--- config.mk ---
export PLATFORM = asap7
export DESIGN_NAME = lc3_sequencer
export DESIGN_NICKNAME = d
export VERILOG_FILES = /design/src/rtl/lc3_sequencer.sv
export SDC_FILE = /design/constraint.sdc
export NUM_CORES = 1
export LEC_CHECK = 0
export BUFFER_PORTS_ARGS = -buffer_cell BUFx2_ASAP7_75t_R
export CAP_MARGIN = 10
export CORE_MARGIN = 1
export CORE_UTILIZATION = 50
export CORNER = BC
export CTS_CLUSTER_DIAMETER = 30
export DETAILED_ROUTE_END_ITERATION = 12
export PLACE_DENSITY = 0.79
export SYNTH_ARGS = -nofsm -noshare
export SYNTH_HDL_FRONTEND = slang
export SYNTH_SLANG_ARGS = --single-unit
--- constraint.sdc ---
# times in ps, capacitances in fF
create_clock -name CLK -period 280 [get_ports CLK]
set_clock_uncertainty 5 [all_clocks]
set_input_delay 28 -clock CLK [delete_from_list [all_inputs] [get_ports CLK]]
set_output_delay 28 -clock CLK [all_outputs]
set_load 2 [all_outputs]
--- src/rtl/lc3_sequencer.sv ---
// LC3 stage sequencer and fetch unit.
// Owns STAGE, IR, PC, the instruction-memory request/ack handshake with a
// fetch timeout, the data-memory writeback stall, the sticky halt/error
// flags and the retired-instruction counter. The control decoder sees STAGE
// and IR and steers this block through IR_LE, PC_LE, PC_CONTROL and the
// NEXT_STAGE override.
module lc3_sequencer #(
  parameter logic [15:0] RESET_PC      = 16'h3000,
  parameter int unsigned FETCH_TIMEOUT = 16,
  parameter logic [15:0] HALT_OPCODE   = 16'hF025
) (
  input  logic        CLK,
  input  logic        RST_N,
  output logic        IMEM_REQ,
  output logic [15:0] IMEM_ADDR,
  input  logic        IMEM_ACK,
  input  logic [15:0] IMEM_RDATA,
  input  logic        IR_LE,
  input  logic        PC_LE,
  input  logic        PC_CONTROL,
  input  logic [15:0] ALU_Y,
  input  logic        NEXT_STAGE_LE,
  input  logic [1:0]  NEXT_STAGE,
  input  logic        DMEM_BUSY,
  output logic [1:0]  STAGE,
  output logic [15:0] IR,
  output logic [15:0] PC,
  output logic        HALTED,
  output logic        FETCH_ERR,
  output logic [15:0] INSTR_COUNT
);

  // Stage encoding is fixed by the control decoder's STAGE input.
  localparam logic [1:0] ST_DECODE    = 2'b00;
  localparam logic [1:0] ST_EXECUTE   = 2'b01;
  localparam logic [1:0] ST_WRITEBACK = 2'b10;
  localparam logic [1:0] ST_FETCH     = 2'b11;

  // A zero timeout disables the watchdog; the counter may then wrap freely
  // because nothing compares against it.
  localparam logic        TMO_EN    = (FETCH_TIMEOUT != 0);
  localparam logic [15:0] TMO_LIMIT = 16'(FETCH_TIMEOUT);

  logic [1:0]  stage_q, stage_d;
  logic [15:0] ir_q, ir_d;
  logic [15:0] pc_q, pc_d;
  logic        req_q, req_d;
  logic        halted_q, halted_d;
  logic        ferr_q, ferr_d;
  logic [15:0] cnt_q, cnt_d;
  logic [15:0] tmo_q, tmo_d;

  // Per-cycle events shared by the next-state blocks below.
  logic        in_fetch, fetch_ack, fetch_wait, tmo_hit;
  logic        wb_leave, halt_retire, enter_fetch;
  logic [15:0] tmo_inc;

  // Classify this cycle: fetch handshake outcome, writeback exit, halt.
  always_comb begin
    in_fetch    = !halted_q && (stage_q == ST_FETCH);
    fetch_ack   = in_fetch && req_q && IMEM_ACK;
    fetch_wait  = in_fetch && req_q && !IMEM_ACK;
    tmo_inc     = tmo_q + 16'd1;
    tmo_hit     = fetch_wait && TMO_EN && (tmo_inc == TMO_LIMIT);
    wb_leave    = !halted_q && (stage_q == ST_WRITEBACK) && !DMEM_BUSY;
    halt_retire = wb_leave && (ir_q == HALT_OPCODE);
  end

  // Stage transitions. The halt opcode forces FETCH regardless of override;
  // DMEM_BUSY holds WRITEBACK ahead of any override.
  always_comb begin
    stage_d = stage_q;
    if (!halted_q) begin
      case (stage_q)
        ST_FETCH:     if (fetch_ack) stage_d = ST_DECODE;
        ST_DECODE:    stage_d = NEXT_STAGE_LE ? NEXT_STAGE : ST_EXECUTE;
        ST_EXECUTE:   stage_d = NEXT_STAGE_LE ? NEXT_STAGE : ST_WRITEBACK;
        ST_WRITEBACK: begin
          if (!DMEM_BUSY) begin
            if (ir_q == HALT_OPCODE) stage_d = ST_FETCH;
            else                     stage_d = NEXT_STAGE_LE ? NEXT_STAGE : ST_FETCH;
          end
        end
        default:      stage_d = stage_q;
      endcase
    end
    // Any arrival in FETCH from another stage retires an instruction.
    enter_fetch = !halted_q && (stage_q != ST_FETCH) && (stage_d == ST_FETCH);
  end

  // Fetch request and watchdog. REQ rises on the edge entering FETCH (or the
  // first edge out of reset) and drops on ACK or timeout.
  always_comb begin
    req_d = req_q;
    tmo_d = tmo_q;
    if (in_fetch) begin
      if (!req_q)         req_d = 1'b1;
      else if (IMEM_ACK)  req_d = 1'b0;
      else if (tmo_hit)   req_d = 1'b0;
    end else if (enter_fetch && !halt_retire) begin
      req_d = 1'b1;
    end
    if (fetch_ack)       tmo_d = 16'd0;
    else if (fetch_wait) tmo_d = tmo_inc;
  end

  // Architectural registers: IR on ack, PC in EXECUTE, retire counter.
  always_comb begin
    ir_d  = ir_q;
    pc_d  = pc_q;
    cnt_d = cnt_q;
    if (fetch_ack && IR_LE) ir_d = IMEM_RDATA;
    if (!halted_q && (stage_q == ST_EXECUTE) && PC_LE)
      pc_d = PC_CONTROL ? ALU_Y : (pc_q + 16'd1);
    if (enter_fetch) cnt_d = cnt_q + 16'd1;
  end

  // Sticky status: only reset clears them.
  always_comb begin
    halted_d = halted_q | tmo_hit | halt_retire;
    ferr_d   = ferr_q | tmo_hit;
  end

  // State registers with asynchronous active-low reset.
  always_ff @(posedge CLK or negedge RST_N) begin
    if (!RST_N) begin
      stage_q  <= ST_FETCH;
      ir_q     <= 16'd0;
      pc_q     <= RESET_PC;
      req_q    <= 1'b0;
      halted_q <= 1'b0;
      ferr_q   <= 1'b0;
      cnt_q    <= 16'd0;
      tmo_q    <= 16'd0;
    end else begin
      stage_q  <= stage_d;
      ir_q     <= ir_d;
      pc_q     <= pc_d;
      req_q    <= req_d;
      halted_q <= halted_d;
      ferr_q   <= ferr_d;
      cnt_q    <= cnt_d;
      tmo_q    <= tmo_d;
    end
  end

  assign IMEM_REQ    = req_q;
  assign IMEM_ADDR   = pc_q;
  assign STAGE       = stage_q;
  assign IR          = ir_q;
  assign PC          = pc_q;
  assign HALTED      = halted_q;
  assign FETCH_ERR   = ferr_q;
  assign INSTR_COUNT = cnt_q;

endmodule

--- asap7_excerpts/config.mk ---
# From asap7/config.mk (excerpt)
# A value set with ?= is a default, which the design's own settings replace.
export DONT_USE_CELLS          = *x1p*_ASAP7* *xp*_ASAP7*
export DONT_USE_CELLS          += SDF* ICG*
export IO_PLACER_H             ?= M4
export IO_PLACER_V             ?= M5
export MIN_ROUTING_LAYER       ?= M2
export MIN_CLK_ROUTING_LAYER   ?= M4
export MAX_ROUTING_LAYER       ?= M7
--- asap7_excerpts/tech.lef ---
# From asap7/lef/asap7_tech_1x_201209.lef (excerpt)
LAYER M1
  TYPE ROUTING ;
  DIRECTION VERTICAL ;
  PITCH 0.036 ;
  WIDTH 0.018 ;
END M1
LAYER M2
  TYPE ROUTING ;
  DIRECTION HORIZONTAL ;
  WIDTH 0.018 ;
  PITCH 0.045 0.036 ;
END M2
LAYER M3
  TYPE ROUTING ;
  DIRECTION VERTICAL ;
  PITCH 0.036 ;
  WIDTH 0.018 ;
END M3
LAYER M4
  TYPE ROUTING ;
  DIRECTION HORIZONTAL ;
  PITCH 0.048 ;
  WIDTH 0.024 ;
END M4
LAYER M5
  TYPE ROUTING ;
  DIRECTION VERTICAL ;
  PITCH 0.048 ;
  WIDTH 0.024 ;
END M5
LAYER M6
  TYPE ROUTING ;
  DIRECTION HORIZONTAL ;
  PITCH 0.064 ;
  WIDTH 0.032 ;
END M6
LAYER M7
  TYPE ROUTING ;
  DIRECTION VERTICAL ;
  PITCH 0.064 ;
  WIDTH 0.032 ;
  TYPE ROUTING ;
  DIRECTION VERTICAL ;
END M7
# From asap7/lef/asap7sc7p5t_28_R_1x_220121a.lef (excerpt)
SITE asap7sc7p5t
  CLASS CORE ;
  SIZE 0.054 BY 0.270 ;
END asap7sc7p5t
--- asap7_excerpts/setRC.tcl ---
# From asap7/setRC.tcl (excerpt)
# Resistance in kohm and capacitance in fF, per um of wire. Final timing uses extracted values instead.
set_layer_rc -layer M2 -resistance 4.62311E-02 -capacitance 1.84542E-01
set_layer_rc -layer M3 -resistance 3.63251E-02 -capacitance 1.53955E-01
set_layer_rc -layer M4 -resistance 2.03083E-02 -capacitance 1.89434E-01
set_layer_rc -layer M5 -resistance 1.93005E-02 -capacitance 1.71593E-01
set_layer_rc -layer M6 -resistance 1.18619E-02 -capacitance 1.76146E-01
set_layer_rc -layer M7 -resistance 1.25311E-02 -capacitance 1.47030E-01
set_wire_rc -signal -resistance 3.23151E-02 -capacitance 1.73323E-01
set_wire_rc -clock -resistance 5.13971E-02 -capacitance 1.44549E-01
--- asap7_excerpts/cells.lib ---
/* Excerpt of the cell library that the flow read, with its values unchanged. It holds, for a
   selection of cell families, the type with the most total area after synthesis of run 1. It also
   covers part of the worst setup path after layout of run 1. Delay tables are given for some arcs
   of that path, cut to the rows and columns near its slews and loads. All files have the units and
   conditions of the first. Everything else is left out. */
/* asap7/lib/NLDM/asap7sc7p5t_AO_RVT_FF_nldm_211120.lib.gz */
library (asap7sc7p5t_AO_RVT_FF_nldm_211120) {
  delay_model : table_lookup;
  capacitive_load_unit (1,ff);
  leakage_power_unit : "1pW";
  time_unit : "1ps";
  voltage_unit : "1V";
  nom_temperature : 0;
  nom_voltage : 0.77;
  operating_conditions (PVT_0P77V_0C) {
    process : 1;
    temperature : 0;
    voltage : 0.77;
  }
  cell (AO21x1_ASAP7_75t_R) {
    area : 0.08748;
    leakage_power () {
      value : 82.0151;
    }
    pin (Y) {
      direction : output;
      function : "(A1 * A2) + (B)";
      max_capacitance : 46.08;
    }
    pin (A1) {
      direction : input;
      capacitance : 0.620008;
    }
    pin (A2) {
      direction : input;
      capacitance : 0.634173;
    }
    pin (B) {
      direction : input;
      capacitance : 0.634463;
    }
  }
}
/* asap7/lib/NLDM/asap7sc7p5t_INVBUF_RVT_FF_nldm_220122.lib.gz */
library (asap7sc7p5t_INVBUF_RVT_FF_nldm_211120) {
  lu_table_template (delay_template_7x7_x1) {
    variable_1 : input_net_transition;
    variable_2 : total_output_net_capacitance;
  }
  cell (BUFx3_ASAP7_75t_R) {
    area : 0.08748;
    pin (Y) {
      direction : output;
      function : "A";
      max_capacitance : 92.16;
      timing () {
        related_pin : "A";
        timing_sense : positive_unate;
        timing_type : combinational;
        cell_fall (delay_template_7x7_x1) {
          index_1 ("20, 40, 80");
          index_2 ("2.88, 5.76, 11.52");
          values ( \
            "18.4813, 21.196, 26.0084", \
            "23.1935, 26.0286, 30.9357", \
            "29.7985, 32.795, 37.8172" \
          );
        }
      }
    }
    pin (A) {
      direction : input;
      capacitance : 0.693513;
    }
  }
  cell (INVx1_ASAP7_75t_R) {
    area : 0.04374;
    leakage_power () {
      value : 32.6162;
    }
    pin (Y) {
      direction : output;
      function : "!A";
      max_capacitance : 46.08;
    }
    pin (A) {
      direction : input;
      capacitance : 0.683716;
    }
  }
}
/* asap7/lib/NLDM/asap7sc7p5t_SIMPLE_RVT_FF_nldm_211120.lib.gz */
library (asap7sc7p5t_SIMPLE_RVT_FF_nldm_250407) {
  lu_table_template (delay_template_7x7) {
    variable_1 : input_net_transition;
    variable_2 : total_output_net_capacitance;
  }
  cell (NAND2x1_ASAP7_75t_R) {
    area : 0.08748;
    pin (Y) {
      direction : output;
      function : "(!A) + (!B)";
      max_capacitance : 46.08;
      timing () {
        related_pin : "B";
        timing_sense : negative_unate;
        timing_type : combinational;
        cell_fall (delay_template_7x7) {
          index_1 ("10, 20, 40");
          index_2 ("0.72, 1.44");
          values ( \
            "6.2146, 8.04685", \
            "7.52647, 9.95867", \
            "9.01385, 12.2779" \
          );
        }
      }
    }
    pin (A) {
      direction : input;
      capacitance : 1.07898;
    }
    pin (B) {
      direction : input;
      capacitance : 1.08055;
    }
  }
  cell (NOR2x1_ASAP7_75t_R) {
    area : 0.08748;
    cell_leakage_power : 45.8729;
    leakage_power () {
      value : 45.8729;
    }
    pin (Y) {
      direction : output;
      function : "(!A * !B)";
      max_capacitance : 46.08;
    }
    pin (A) {
      direction : input;
      capacitance : 1.08944;
    }
    pin (B) {
      direction : input;
      capacitance : 1.10419;
    }
  }
  cell (NOR3x1_ASAP7_75t_R) {
    area : 0.16038;
    pin (Y) {
      direction : output;
      function : "(!A * !B * !C)";
      max_capacitance : 46.08;
      timing () {
        related_pin : "C";
        timing_sense : negative_unate;
        timing_type : combinational;
        cell_rise (delay_template_7x7) {
          index_1 ("10, 20, 40");
          index_2 ("0.72, 1.44");
          values ( \
            "9.84911, 11.7959", \
            "11.361, 13.5106", \
            "13.2772, 15.7221" \
          );
        }
      }
    }
    pin (A) {
      direction : input;
      capacitance : 1.43523;
    }
    pin (B) {
      direction : input;
      capacitance : 1.39649;
    }
    pin (C) {
      direction : input;
      capacitance : 1.3572;
    }
  }
  cell (OR5x1_ASAP7_75t_R) {
    area : 0.11664;
    pin (Y) {
      direction : output;
      function : "(A) + (B) + (C) + (D) + (E)";
      max_capacitance : 46.08;
      timing () {
        related_pin : "E";
        timing_sense : positive_unate;
        timing_type : combinational;
        cell_fall (delay_template_7x7) {
          index_1 ("5, 10, 20, 40");
          index_2 ("0.72, 1.44");
          values ( \
            "31.5083, 34.6834", \
            "32.3439, 35.5111", \
            "33.7983, 36.968", \
            "36.176, 39.3605" \
          );
        }
      }
    }
    pin (A) {
      direction : input;
      capacitance : 0.56734;
    }
    pin (B) {
      direction : input;
      capacitance : 0.522478;
    }
    pin (C) {
      direction : input;
      capacitance : 0.520474;
    }
    pin (D) {
      direction : input;
      capacitance : 0.52088;
    }
    pin (E) {
      direction : input;
      capacitance : 0.561649;
    }
  }
}
/* asap7/lib/NLDM/asap7sc7p5t_SEQ_RVT_FF_nldm_220123.lib */
library (asap7sc7p5t_SEQ_RVT_FF_nldm_220123) {
  cell (DFFASRHQNx1_ASAP7_75t_R) {
    area : 0.37908;
    leakage_power () {
      value : 190.671;
    }
    pin (QN) {
      direction : output;
      function : "IQN";
      max_capacitance : 46.08;
    }
    pin (CLK) {
      direction : input;
      capacitance : 0.503152;
    }
    pin (D) {
      direction : input;
      capacitance : 0.623429;
    }
    pin (RESETN) {
      direction : input;
      capacitance : 0.802909;
    }
    pin (SETN) {
      direction : input;
      capacitance : 1.16446;
    }
    ff (IQN,IQNN) {
      clear : "!SETN";
      clocked_on : "CLK";
      next_state : "!D";
      preset : "!RESETN";
    }
  }
}
# Word-level counts from Yosys, hierarchy flattened
# Index checks and enable logic that the tools add are counted.
# totals
ff_bits	69
out_inout_bits	69
word_cells	58
# classes
addsub	3
n_eq_ne	7
muxes	16
n_bitwise	3
n_reduce_logical	21
# op_table
cell	n
16-bit by 1-bit adder with 16-bit output, second input constant	3
16-bit 2-to-1 mux	3
16-bit equality test, second input constant	1
16-bit by 5-bit equality test with 1-bit output, second input constant	1
1-bit logical AND	14
2-bit 2-to-1 mux	7
2-bit one-hot mux with 4 select lines	1
2-bit equality test, second input constant	3
1-bit 2-to-1 mux	5
1-bit logical NOT	4
2-bit nonzero test	2
1-bit OR	3
2-bit by 1-bit equality test with 1-bit output, second input constant	1
2-bit logical NOT	1
2-bit inequality test, second input constant	1

# Depth between registers and ports, before layout
# Gate-level depths: netlist of run 1.
# logic_depth
word_depth	12
ltp_mapped	10
ltp_nobuf	7

# Worst setup path before layout of run 1
# OpenSTA, ideal clock, no wires.
# synth_timing
path_type	register to register
startpoint	register tmo_q[1]
endpoint	register ferr_q, in the netlist FETCH_ERR
setup_time_ps	14.6
t_arrival_ps	250.5
setup_slack_ps	9.9
stages_incl_launch_ff	9
path_cell_list	DFFASRHQNx1 > OR4x1 > OR4x1 > OR4x1 > BUFx6f > OR3x2 > OAI22x1 > OA211x2 > OR2x2
# synth_via
elab_chain_len	4
# synth_rtl
element	line	rtl
start, declared	51	logic [15:0] tmo_q, tmo_d;
start signal, assigned	143	tmo_q <= tmo_d;
16-bit by 1-bit adder with 16-bit output	63	tmo_inc = tmo_q + 16'd1;
16-bit by 5-bit equality test with 1-bit output	64	tmo_hit = fetch_wait && TMO_EN && (tmo_inc == TMO_LIMIT);
1-bit logical AND	64	
1-bit OR	121	ferr_d = ferr_q | tmo_hit;
named net ferr_d	49	logic ferr_q, ferr_d;
end signal, assigned	141	ferr_q <= ferr_d;
end, declared	49	
# The timed path passes the listed nets, and every way through them passes these cells.
# A chain may end at the register's enable or synchronous reset.

# Worst setup path after layout of run 1
# layout_timing
startpoint	register ir_q[11], in the netlist IR[11]
endpoint	register cnt_q[6], in the netlist INSTR_COUNT[6]
# layout_via
elab_chain_len	7
# layout_rtl
element	line	rtl
start, declared	45	logic [15:0] ir_q, ir_d;
start signal, assigned	137	ir_q <= ir_d;
16-bit equality test	80	if (ir_q == HALT_OPCODE) stage_d = ST_FETCH;
2-bit 2-to-1 mux	80	
2-bit 2-to-1 mux	79	if (!DMEM_BUSY) begin
2-bit one-hot mux with 4 select lines	74	case (stage_q)
2-bit 2-to-1 mux	73	if (!halted_q) begin
2-bit equality test	88	enter_fetch = !halted_q && (stage_q != ST_FETCH) && (stage_d == ST_FETCH);
1-bit logical AND	88	
end signal, assigned	142	cnt_q <= cnt_d;
end, declared	50	logic [15:0] cnt_q, cnt_d;
# Every way passes these cells.

# The excerpt's cells in the synthesized netlist of run 1
# synth_cell_usage
cell_type	n	total_area_um2
DFFASRHQNx1	69	26.157
AO21x1	53	4.636
INVx1	70	3.062
NOR2x1	34	2.974
NAND2x1	10	0.875
OR5x1	5	0.583
NOR3x1	1	0.160
other types (28)	201	21.389
all cells	443	59.836

# Slew, load and delay along the final worst setup path of run 1
# Loads are pin plus wire capacitance. Wire resistance can move a delay away from a plain table lookup.
# layout_path_start
path_type	register to register
launch_clk_at_ps	46.2
# layout_path_arcs
cell_type	pins	edges	input_wire_delay_ps	input_transition_ps	fanout	load_fF	cell_delay_ps
DFFASRHQNx1	CLK to QN	rise to rise	0.0	17.5	4	3.69	52.5
NAND2x1	B to Y	rise to fall	0.2	32.7	1	0.85	9.0
OR5x1	E to Y	fall to fall	0.1	11.8	1	1.43	35.7
OA31x2	A3 to Y	fall to fall	0.2	15.5	2	1.73	19.8
OA211x2	A2 to Y	fall to fall	0.1	10.4	2	1.40	23.6
OR3x1	B to Y	fall to fall	0.1	10.9	9	7.12	37.5
BUFx3	A to Y	fall to fall	1.0	41.3	4	4.84	25.2
NOR3x1	C to Y	fall to rise	0.2	12.8	1	1.27	11.8
XNOR2x2	B to Y	rise to rise	0.1	19.4	1	0.67	23.0
# layout_capture
t_arrival_ps	286.2
required_ps	308.4
setup_slack_ps	22.2

==> impl_metrics.py, run 1 <==
metrics = {
    "yosys": {
        "async_flop_share": 1.000,
        "ys_ff_latch": 69,
        "netlist_instances": 443,
        "yosysWarnings": 1,
        "avgSynthCellArea_sq_um": 0.1351,
        "syn_area_sq_um": 59.84,
        "synth_seq_area_share": 0.4371,
        "ys_types": 35,
        "synth_ff_type": "DFFASRHQNx1",
    },
    "worst_setup_path": {
        "startpoint_type": "register",
        "endpoint_kind": "register",
        "critPathKind": "reg2reg",
        "path_max_fanout": 9,
        "cp_data_arrival_time_ps": 286,
        "worstPathRequired_ps": 308,
    },
    "final_layout": {
        "seq_area_sq_um": 26.16,
        "fillers": 604,
        "diodes": 0,
        "final_cell_mix": "BUFx2, INVx1, DFFASRHQNx1, TIEHIx1, AO21x1",
        "multi_input_area_sq_um": 27.44,
        "drive_above_1_share": 0.3742,
        "nets": 698,
        "final_common_cell": "BUFx2",
        "area_growth_pct": 28.34,
    },
    "die": {
        "num_rows": 40,
        "dieWidth_um": 12.94,
        "die_h_um": 12.94,
        "core_sq_um": 117.8,
        "dieArea_sq_um": 167.4,
        "start_util": 0.5079,
        "io_pins": 111,
    },
    "sta": {
        "max_freq_ghz": 3.879,
        "setup_viol": 0,
        "relSlewSlack": 0.5699,
        "hold_viol": 1,
        "rsz0062_at_grt": "no",
        "tightest_slew_ps": 137.6,
        "slew_viol_final": 0,
        "min_period_ps": 257.8,
        "period_share": 0.9208,
        "setup_tns_ps": 0,
        "whs_ps": -0.4066,
    },
    "routing": {
        "drt-total-wl_um": 1280,
        "wire_per_inst_um": 1.730,
        "wl_m4_um": 157,
        "first_pass_iters": 4,
        "viasPerCell": 6.553,
        "top_layer": "M5",
        "drc": 0,
        "dr_wl_m3_um": 648,
        "m2Wirelength_um": 433,
        "vias": 4849,
        "ant_nets": 0,
        "drt_iter0_markers": 57,
    },
    "run": {
        "maxCapViolCount": 0,
    },
    "power_and_ir_drop": {
        "finalPower_w": 0.001869,
        "ir_drop_uv": 11230,
        "leakagePower_nw": 37.64,
        "powerDensity_nw_per_um2": 24340,
    },
    "clock_tree": {
        "clk_latency_ps": 47,
        "clk_pin_slew_ps": 18,
        "cts_buffer_depth": 2,
        "numCtsBuffers": 9,
        "htreeDepth": 3,
        "post_cts.repair.setup_buffers": 0,
        "cts.repair.resized": 0,
        "root_buffer": "BUFx4",
        "cts_sinks": 69,
        "cts_tree": "built",
        "ctsHoldBuffers": 38,
    },
    "run_status": {
        "violations": "negative hold slack",
        "status": "finished, violations left",
    },
    "global_routing": {
        "grt_max_degree": 41,
        "first_global_vias": 4548,
        "overflow": 0,
        "track_usage": 0.09385,
        "grt_pass1_wl_um": 2082,
    },
    "place": {
        "numPortBuffers": 110,
        "gp_congestion": 0.5469,
        "hpwl_um": 941.6,
    },
    "min_path": {
        "hp-class": "in2async",
    },
}
-- cell usage after synthesis, types with 5 or more instances --
master       number  area share
NOR2x1           34       0.050
DFFASRHQNx1      69        0.44
NAND2x1          10       0.015
AO21x1           53       0.077
OR3x1            19       0.028
BUFx2            33       0.040
XNOR2x2          11       0.029
AO22x1            9       0.020
AND3x1           14       0.020
INVx1            70       0.051
OAI21x1          18       0.035
AND2x2            9       0.013
OR4x1            14       0.024
OR5x1             5      0.0097
OR2x2             8       0.012
BUFx6f            5       0.012
AO32x1            5      0.0097
AND4x1            9       0.015
OA21x2           20       0.034
-- registers in the layout, indices dropped and copies added (netlist names) --
register,flops
IMEM_ADDR,16
tmo_q,16
STAGE,2
HALTED,1
INSTR_COUNT,16
IMEM_REQ,1
FETCH_ERR,1
IR,16
-- power breakdown --
group | internal, W | leakage [nW] | switching [W]
sequential | 0.000510 | 7.74 | 0.000138
combinational | 0.000460 | 28.4 | 0.000476
clock | 0.000149 | 1.47 | 0.000135
total | 0.00112 | 37.6 | 0.000749
-- final cells by class --
class                   count  share of cell area
clock buffers              13             0.02126
repair buffers            172              0.1690
multi-input cells         265              0.3573
well taps                  80             0.03038
inverters                  70             0.03987
tie cells                  69             0.03930
clock inverters             2            0.002278
flip-flops and latches     69              0.3406
-- metal layers --
| metal | vias to the layer above | GRT usage |
|---|---|---|
| M7 | - | 0 |
| M6 | 0 | 0 |
| M5 | 0 | 0.02719 |
| M4 | 59 | 0.04092 |
| M3 | 313 | 0.1913 |
| M2 | 2639 | 0.2023 |
| M1 | 1838 | - |
-- per-stage QoR --
stage	util	area (sq um)	cells	setup WS, ps	hold WS, ps
final	0.6519	76.79	740	22.18	-0.4066
after global routing	0.6519	76.79	740	14.98	0.7005
after CTS	0.6506	76.65	738	22.26	0.03818
after detailed placement	0.6118	72.07	685	24.79	36.20
after global placement	0.6118	72.07	685	28.82	35.06
after floorplan	-	62.81	511	9.904	-2.792
-- cells by family after synthesis --
group	count (synthesis)	share of synthesized area
other cells	1	0.0007310
compound gates	125	0.2264
simple gates	127	0.1969
buf+inv	108	0.1036
flops	69	0.4371
xor+xnor	13	0.03533
-- worst max-delay path, stage by stage (launching register included) --
cell	delay, ps
DFFASRHQNx1	53
NAND2x1	9
OR5x1	36
OA31x2	20
OA211x2	24
OR3x1	37
BUFx3	25
NOR3x1	12
XNOR2x2	23
-- worst paths after layout --
kind	from	end	slack [ps]	cells after the start
max in group asynchronous	RST_N	tmo_q[10]$_DFFE_PN0P_	198	2
worst min register to register	IMEM_ADDR[4]$_DFFE_PN0P_	IMEM_ADDR[4]$_DFFE_PN0P_	37	1
worst min-delay path	RST_N	INSTR_COUNT[13]$_DFFE_PN0P_	-0.4	1
worst max-delay path	IR[11]$_DFFE_PN0P_	INSTR_COUNT[6]$_DFFE_PN0P_	22	8
worst max register to register	IR[11]$_DFFE_PN0P_	INSTR_COUNT[6]$_DFFE_PN0P_	22	8
min in group CLK	ALU_Y[13]	IMEM_ADDR[13]$_DFFE_PN1P_	2	3
(Power assumes the default switching activity.)
==> inputs of run 2 (changes only) <==
--- a/config.mk
+++ b/config.mk
@@ -12,7 +12,7 @@
 export CORNER = BC
 export CTS_CLUSTER_DIAMETER = 30
 export DETAILED_ROUTE_END_ITERATION = 12
-export PLACE_DENSITY = 0.79
+export PLACE_DENSITY = 0.78
 export SYNTH_ARGS = -nofsm -noshare
 export SYNTH_HDL_FRONTEND = slang
 export SYNTH_SLANG_ARGS = --single-unit
==> impl_metrics.py, run 2 (synthesized netlist as in run 1, its figures left out) <==
metrics = {
    "final_layout": {
        "fin_cells": 745,
        "diodes": 0,
        "final_common_cell": "BUFx2",
        "utilization": 0.6569,
        "final_cell_mix": "BUFx2, INVx1, DFFASRHQNx1, TIEHIx1, AO21x1",
        "drive_above_1_share": 0.3789,
        "fillers": 600,
        "area_growth_pct": 29.34,
        "nets": 702,
    },
    "sta": {
        "rsz0062_at_grt": "no",
        "tightest_slew_ps": 94.42,
        "hold_viol": 0,
        "relSlewSlack": 0.7049,
        "setup_viol": 0,
        "slew_viol_final": 0,
        "setup_tns_ps": 0,
        "max_freq_ghz": 3.954,
        "min_period_ps": 252.9,
        "period_share": 0.9032,
        "whs_ps": 1.487,
    },
    "routing": {
        "first_pass_iters": 4,
        "wire_per_inst_um": 1.685,
        "drt_iter0_markers": 99,
        "viasPerCell": 6.462,
        "drt-total-wl_um": 1255,
        "vias": 4814,
        "drc": 0,
        "ant_nets": 0,
    },
    "worst_setup_path": {
        "timing.rr.end": "INSTR_COUNT[6]$_DFFE_PN0P_",
        "endpoint_kind": "register",
        "r2r_cells": 8,
        "startpoint_type": "register",
        "critPathKind": "reg2reg",
        "reg2reg_from": "IR[13]$_DFFE_PN0P_",
        "endpoint": "INSTR_COUNT[6]$_DFFE_PN0P_",
        "path_max_fanout": 8,
        "worstSetupStartpoint": "IR[13]$_DFFE_PN0P_",
        "cp_data_arrival_time_ps": 281,
        "r2r_slack_ps": 27,
        "worstPathRequired_ps": 308,
    },
    "die": {
        "start_util": 0.5079,
        "dieArea_sq_um": 167.4,
        "core_sq_um": 117.8,
        "die_h_um": 12.94,
        "num_rows": 40,
        "dieWidth_um": 12.94,
        "io_pins": 111,
    },
    "place": {
        "numPortBuffers": 110,
        "gp_congestion": 0.5459,
        "dp_cells": 688,
        "hpwl_um": 940,
    },
    "global_routing": {
        "grt_max_degree": 33,
        "overflow": 0,
        "first_global_vias": 4499,
        "track_usage": 0.09166,
        "grt_pass1_wl_um": 2028,
    },
    "run_status": {
        "status": "finished clean",
    },
    "min_path": {
        "hp-class": "in2reg",
    },
    "clock_tree": {
        "numCtsBuffers": 9,
        "cts_buffer_depth": 2,
        "htreeDepth": 3,
        "root_buffer": "BUFx4",
        "clk_pin_slew_ps": 16,
        "clk_latency_ps": 47,
        "cts.repair.resized": 0,
        "cts_tree": "built",
        "cts_sinks": 69,
    },
    "power_and_ir_drop": {
        "powerDensity_nw_per_um2": 24590,
        "finalPower_w": 0.001903,
        "leakagePower_nw": 38.30,
        "ir_drop_uv": 11160,
    },
    "run": {
        "maxCapViolCount": 0,
    },
}
-- run 2: area by class of cell --
| type | count | area, sq um | area share |
|---|---|---|---|
| multi-input combinational | 265 | 27.44 | 0.3546 |
| tie | 69 | 3.018 | 0.03900 |
| clock inverter | 1 | 0.08748 | 0.001130 |
| tap | 80 | 2.333 | 0.03014 |
| clock buffer | 15 | 2.041 | 0.02638 |
| sequential | 69 | 26.16 | 0.3380 |
| timing repair buffer | 176 | 13.25 | 0.1713 |
| inverter | 70 | 3.062 | 0.03956 |
-- run 2: through the flow --
step / instance area (sq um) / setup WS, ps
CTS: 77.17 / 27.47
finish: 77.39 / 27.11
detailed placement: 72.27 / 29.85
global placement: 72.27 / 32.75
floorplan: 62.81 / 9.904
global route: 77.39 / 22.22
-- run 2: worst min path at each step --
| stage | slack, ps | from | cells after the start | to |
|---|---|---|---|---|
| final | 1 | IMEM_RDATA[9] | 3 | IR[9]$_DFFE_PN0P_ |
| after global routing | 0.2 | IMEM_RDATA[9] | 3 | IR[9]$_DFFE_PN0P_ |
| after CTS | 0.06 | ALU_Y[13] | 3 | IMEM_ADDR[13]$_DFFE_PN1P_ |
| after detailed placement | 37 | IMEM_ADDR[4]$_DFFE_PN0P_ | 1 | IMEM_ADDR[4]$_DFFE_PN0P_ |
| after global placement | 35 | IMEM_ADDR[4]$_DFFE_PN0P_ | 1 | IMEM_ADDR[4]$_DFFE_PN0P_ |
| after floorplan | -3 | RST_N | 0 | IMEM_ADDR[12]$_DFFE_PN1P_ |
-- run 2: timing repair --
item / CTS / global route
setup buffers: 0 / 0
hold buffers: 38 / 3
hold endpoints to repair: 43 / 3
-- run 2: layer usage --
layer	vias to the layer above	wire (um)	global-route usage
M5	0	44	0.03065
M2	2551	421	0.1963
M4	64	168	0.03853
M7	-	0	0
M3	351	620	0.1859
M6	0	0	0
M1	1848	-	-
-- run 2: worst max-delay path, stage by stage (launching register included) --
cell and delay [ps]:
DFFASRHQNx1 44, OR2x2 19, OR5x1 33, OA31x2 20
OA211x2 24, OR3x1 34, BUFx3 25, NOR3x1 12
XNOR2x2 23
-- run 2: report_power, final --
part / total [W] / internal (W) / switching (W)
clock: 0.000319 / 0.000187 / 0.000132
combinational: 0.000936 / 0.000461 / 0.000475
sequential: 0.000648 / 0.000510 / 0.000138
==> inputs of run 3 (changes only) <==
==> constraint.sdc (replaced) <==
# times in ps, capacitances in fF
create_clock -name CLK -period 200 [get_ports CLK]
set_clock_uncertainty 5 [all_clocks]
set_input_delay 20 -clock CLK [delete_from_list [all_inputs] [get_ports CLK]]
set_output_delay 20 -clock CLK [all_outputs]
set_load 2 [all_outputs]
==> impl_metrics.py, run 3 (synthesized netlist as in run 1, its figures left out) <==
metrics = {
    "worst_setup_path": {
        "startpoint_type": "register",
        "worstPathRequired_ps": 228,
        "critPathKind": "reg2reg",
        "cp_data_arrival_time_ps": 279,
        "path_max_fanout": 6,
        "endpoint_kind": "register",
    },
    "global_routing": {
        "track_usage": 0.1056,
        "overflow": 0,
        "grt_max_degree": 25,
        "grt_pass1_wl_um": 2318,
        "first_global_vias": 5122,
    },
    "sta": {
        "tightest_slew_ps": 53.76,
        "setup_viol": 32,
        "final.setup.worst_slack_ps": -50.43,
        "min_period_ps": 250.4,
        "max_freq_ghz": 3.993,
        "period_share": 1.252,
        "hold_viol": 0,
        "whs_ps": 2.311,
        "relSlewSlack": 0.8320,
        "slew_viol_final": 0,
        "rsz0062_at_grt": "yes",
    },
    "final_layout": {
        "multi_input_area_sq_um": 27.73,
        "area_growth_pct": 43.10,
        "final_cell_mix": "BUFx2, BUFx3, INVx1, DFFASRHQNx1, TIEHIx1",
        "fillers": 560,
        "final_common_cell": "BUFx2",
        "drive_above_1_share": 0.4602,
        "seq_area_sq_um": 26.16,
        "nets": 792,
        "diodes": 0,
    },
    "routing": {
        "viasPerCell": 6.379,
        "ant_nets": 0,
        "drc": 0,
        "first_pass_iters": 4,
        "drt-total-wl_um": 1454,
        "vias": 5320,
        "drt_iter0_markers": 133,
        "wire_per_inst_um": 1.743,
    },
    "die": {
        "io_pins": 111,
        "start_util": 0.5079,
        "dieArea_sq_um": 167.4,
        "dieWidth_um": 12.94,
        "num_rows": 40,
        "die_h_um": 12.94,
        "core_sq_um": 117.8,
    },
    "place": {
        "hpwl_um": 1022,
        "dpl_worst_slack_ps": -58.54,
        "numPortBuffers": 110,
        "gp_congestion": 0.5629,
    },
    "run": {
        "maxCapViolCount": 0,
    },
    "run_status": {
        "status": "finished, violations left",
        "violations": "negative setup slack",
    },
    "clock_tree": {
        "clk_latency_ps": 47,
        "htreeDepth": 3,
        "cts_sinks": 69,
        "clk_pin_slew_ps": 18,
        "root_buffer": "BUFx4",
        "cts_tree": "built",
        "numCtsBuffers": 9,
        "cts_buffer_depth": 2,
    },
    "power_and_ir_drop": {
        "finalPower_w": 0.002941,
        "powerDensity_nw_per_um2": 34340,
        "leakagePower_nw": 47.68,
        "ir_drop_uv": 13810,
    },
    "min_path": {
        "hp-class": "in2reg",
    },
}
[run 3: worst paths after layout]
check | from | to | slack (ps) | cells past startpoint
setup / recovery | IR[13]$_DFFE_PN0P_ | INSTR_COUNT[13]$_DFFE_PN0P_ | -50 | 8
hold / removal | ALU_Y[8] | IMEM_ADDR[8]$_DFFE_PN0P_ | 2 | 5
setup reg to reg | IR[13]$_DFFE_PN0P_ | INSTR_COUNT[13]$_DFFE_PN0P_ | -50 | 8
hold reg to reg | IMEM_ADDR[9]$_DFFE_PN0P_ | IMEM_ADDR[9]$_DFFE_PN0P_ | 39 | 1
max in group asynchronous | RST_N | IR[7]$_DFFE_PN0P_ | 138 | 5
min in group asynchronous | RST_N | STAGE[0]$_DFF_PN1_ | 4 | 4
[run 3: metrics by stage]
stage,util,instance area (sq um),TNS (ps),cells
2_1_floorplan,-,63.07,-1241,511
3_3_place_gp,0.6618,77.96,-961.4,748
3_5_place_dp,0.6618,77.96,-1063,748
4_1_cts,0.7210,84.94,-915.3,827
5_1_grt,0.7269,85.63,-1131,834
6_report,0.7269,85.63,-989.2,834
[run 3: what timing repair did]
item / in CTS / in global routing
hold endpoints to repair: 50 / 0
pin swaps: 20 / 15
endpoints found under the setup margin: 37 / 37
cloned: 1 / 2
hold buffers: 53 / 0
resized for setup: 9 / 5
setup buffers: 10 / 5
[run 3: worst max-delay path, stage by stage, from the launching register on]
cell and delay, ps:
DFFASRHQNx1 47, OR2x2 20, OR5x1 28, OA31x2 19, OA211x2 24, OR3x1 27, BUFx6f 18, OR4x1 26
XNOR2x2 21
[run 3: area by class of cell]
class                           count  area share
Multi-Input combinational cell    265      0.3239
Sequential cell                    69      0.3055
Timing Repair Buffer              266      0.2513
Inverter                           70     0.03576
Tie cell                           69     0.03525
Tap cell                           80     0.02724
Clock buffer                       13     0.01907
Clock inverter                      2    0.002043
[run 3: layer usage]
| metal | wire length (um) | vias up | GRT usage |
|---|---|---|---|
| M5 | 52 | 0 | 0.03213 |
| M2 | 442 | 2798 | 0.2168 |
| M7 | 0 | - | 0 |
| M4 | 197 | 64 | 0.03900 |
| M3 | 762 | 432 | 0.2285 |
| M6 | 0 | 0 | 0 |
| M1 | - | 2026 | - |
[run 3: report_power, final]
group / switching, W / internal [W] / leakage, nW / total [W]
sequential: 0.000151 / 0.000714 / 7.74 / 0.000865
combinational: 0.000798 / 0.000880 / 38.5 / 0.00168
clock: 0.000188 / 0.000209 / 1.47 / 0.000397
total: 0.00114 / 0.00180 / 47.7 / 0.00294
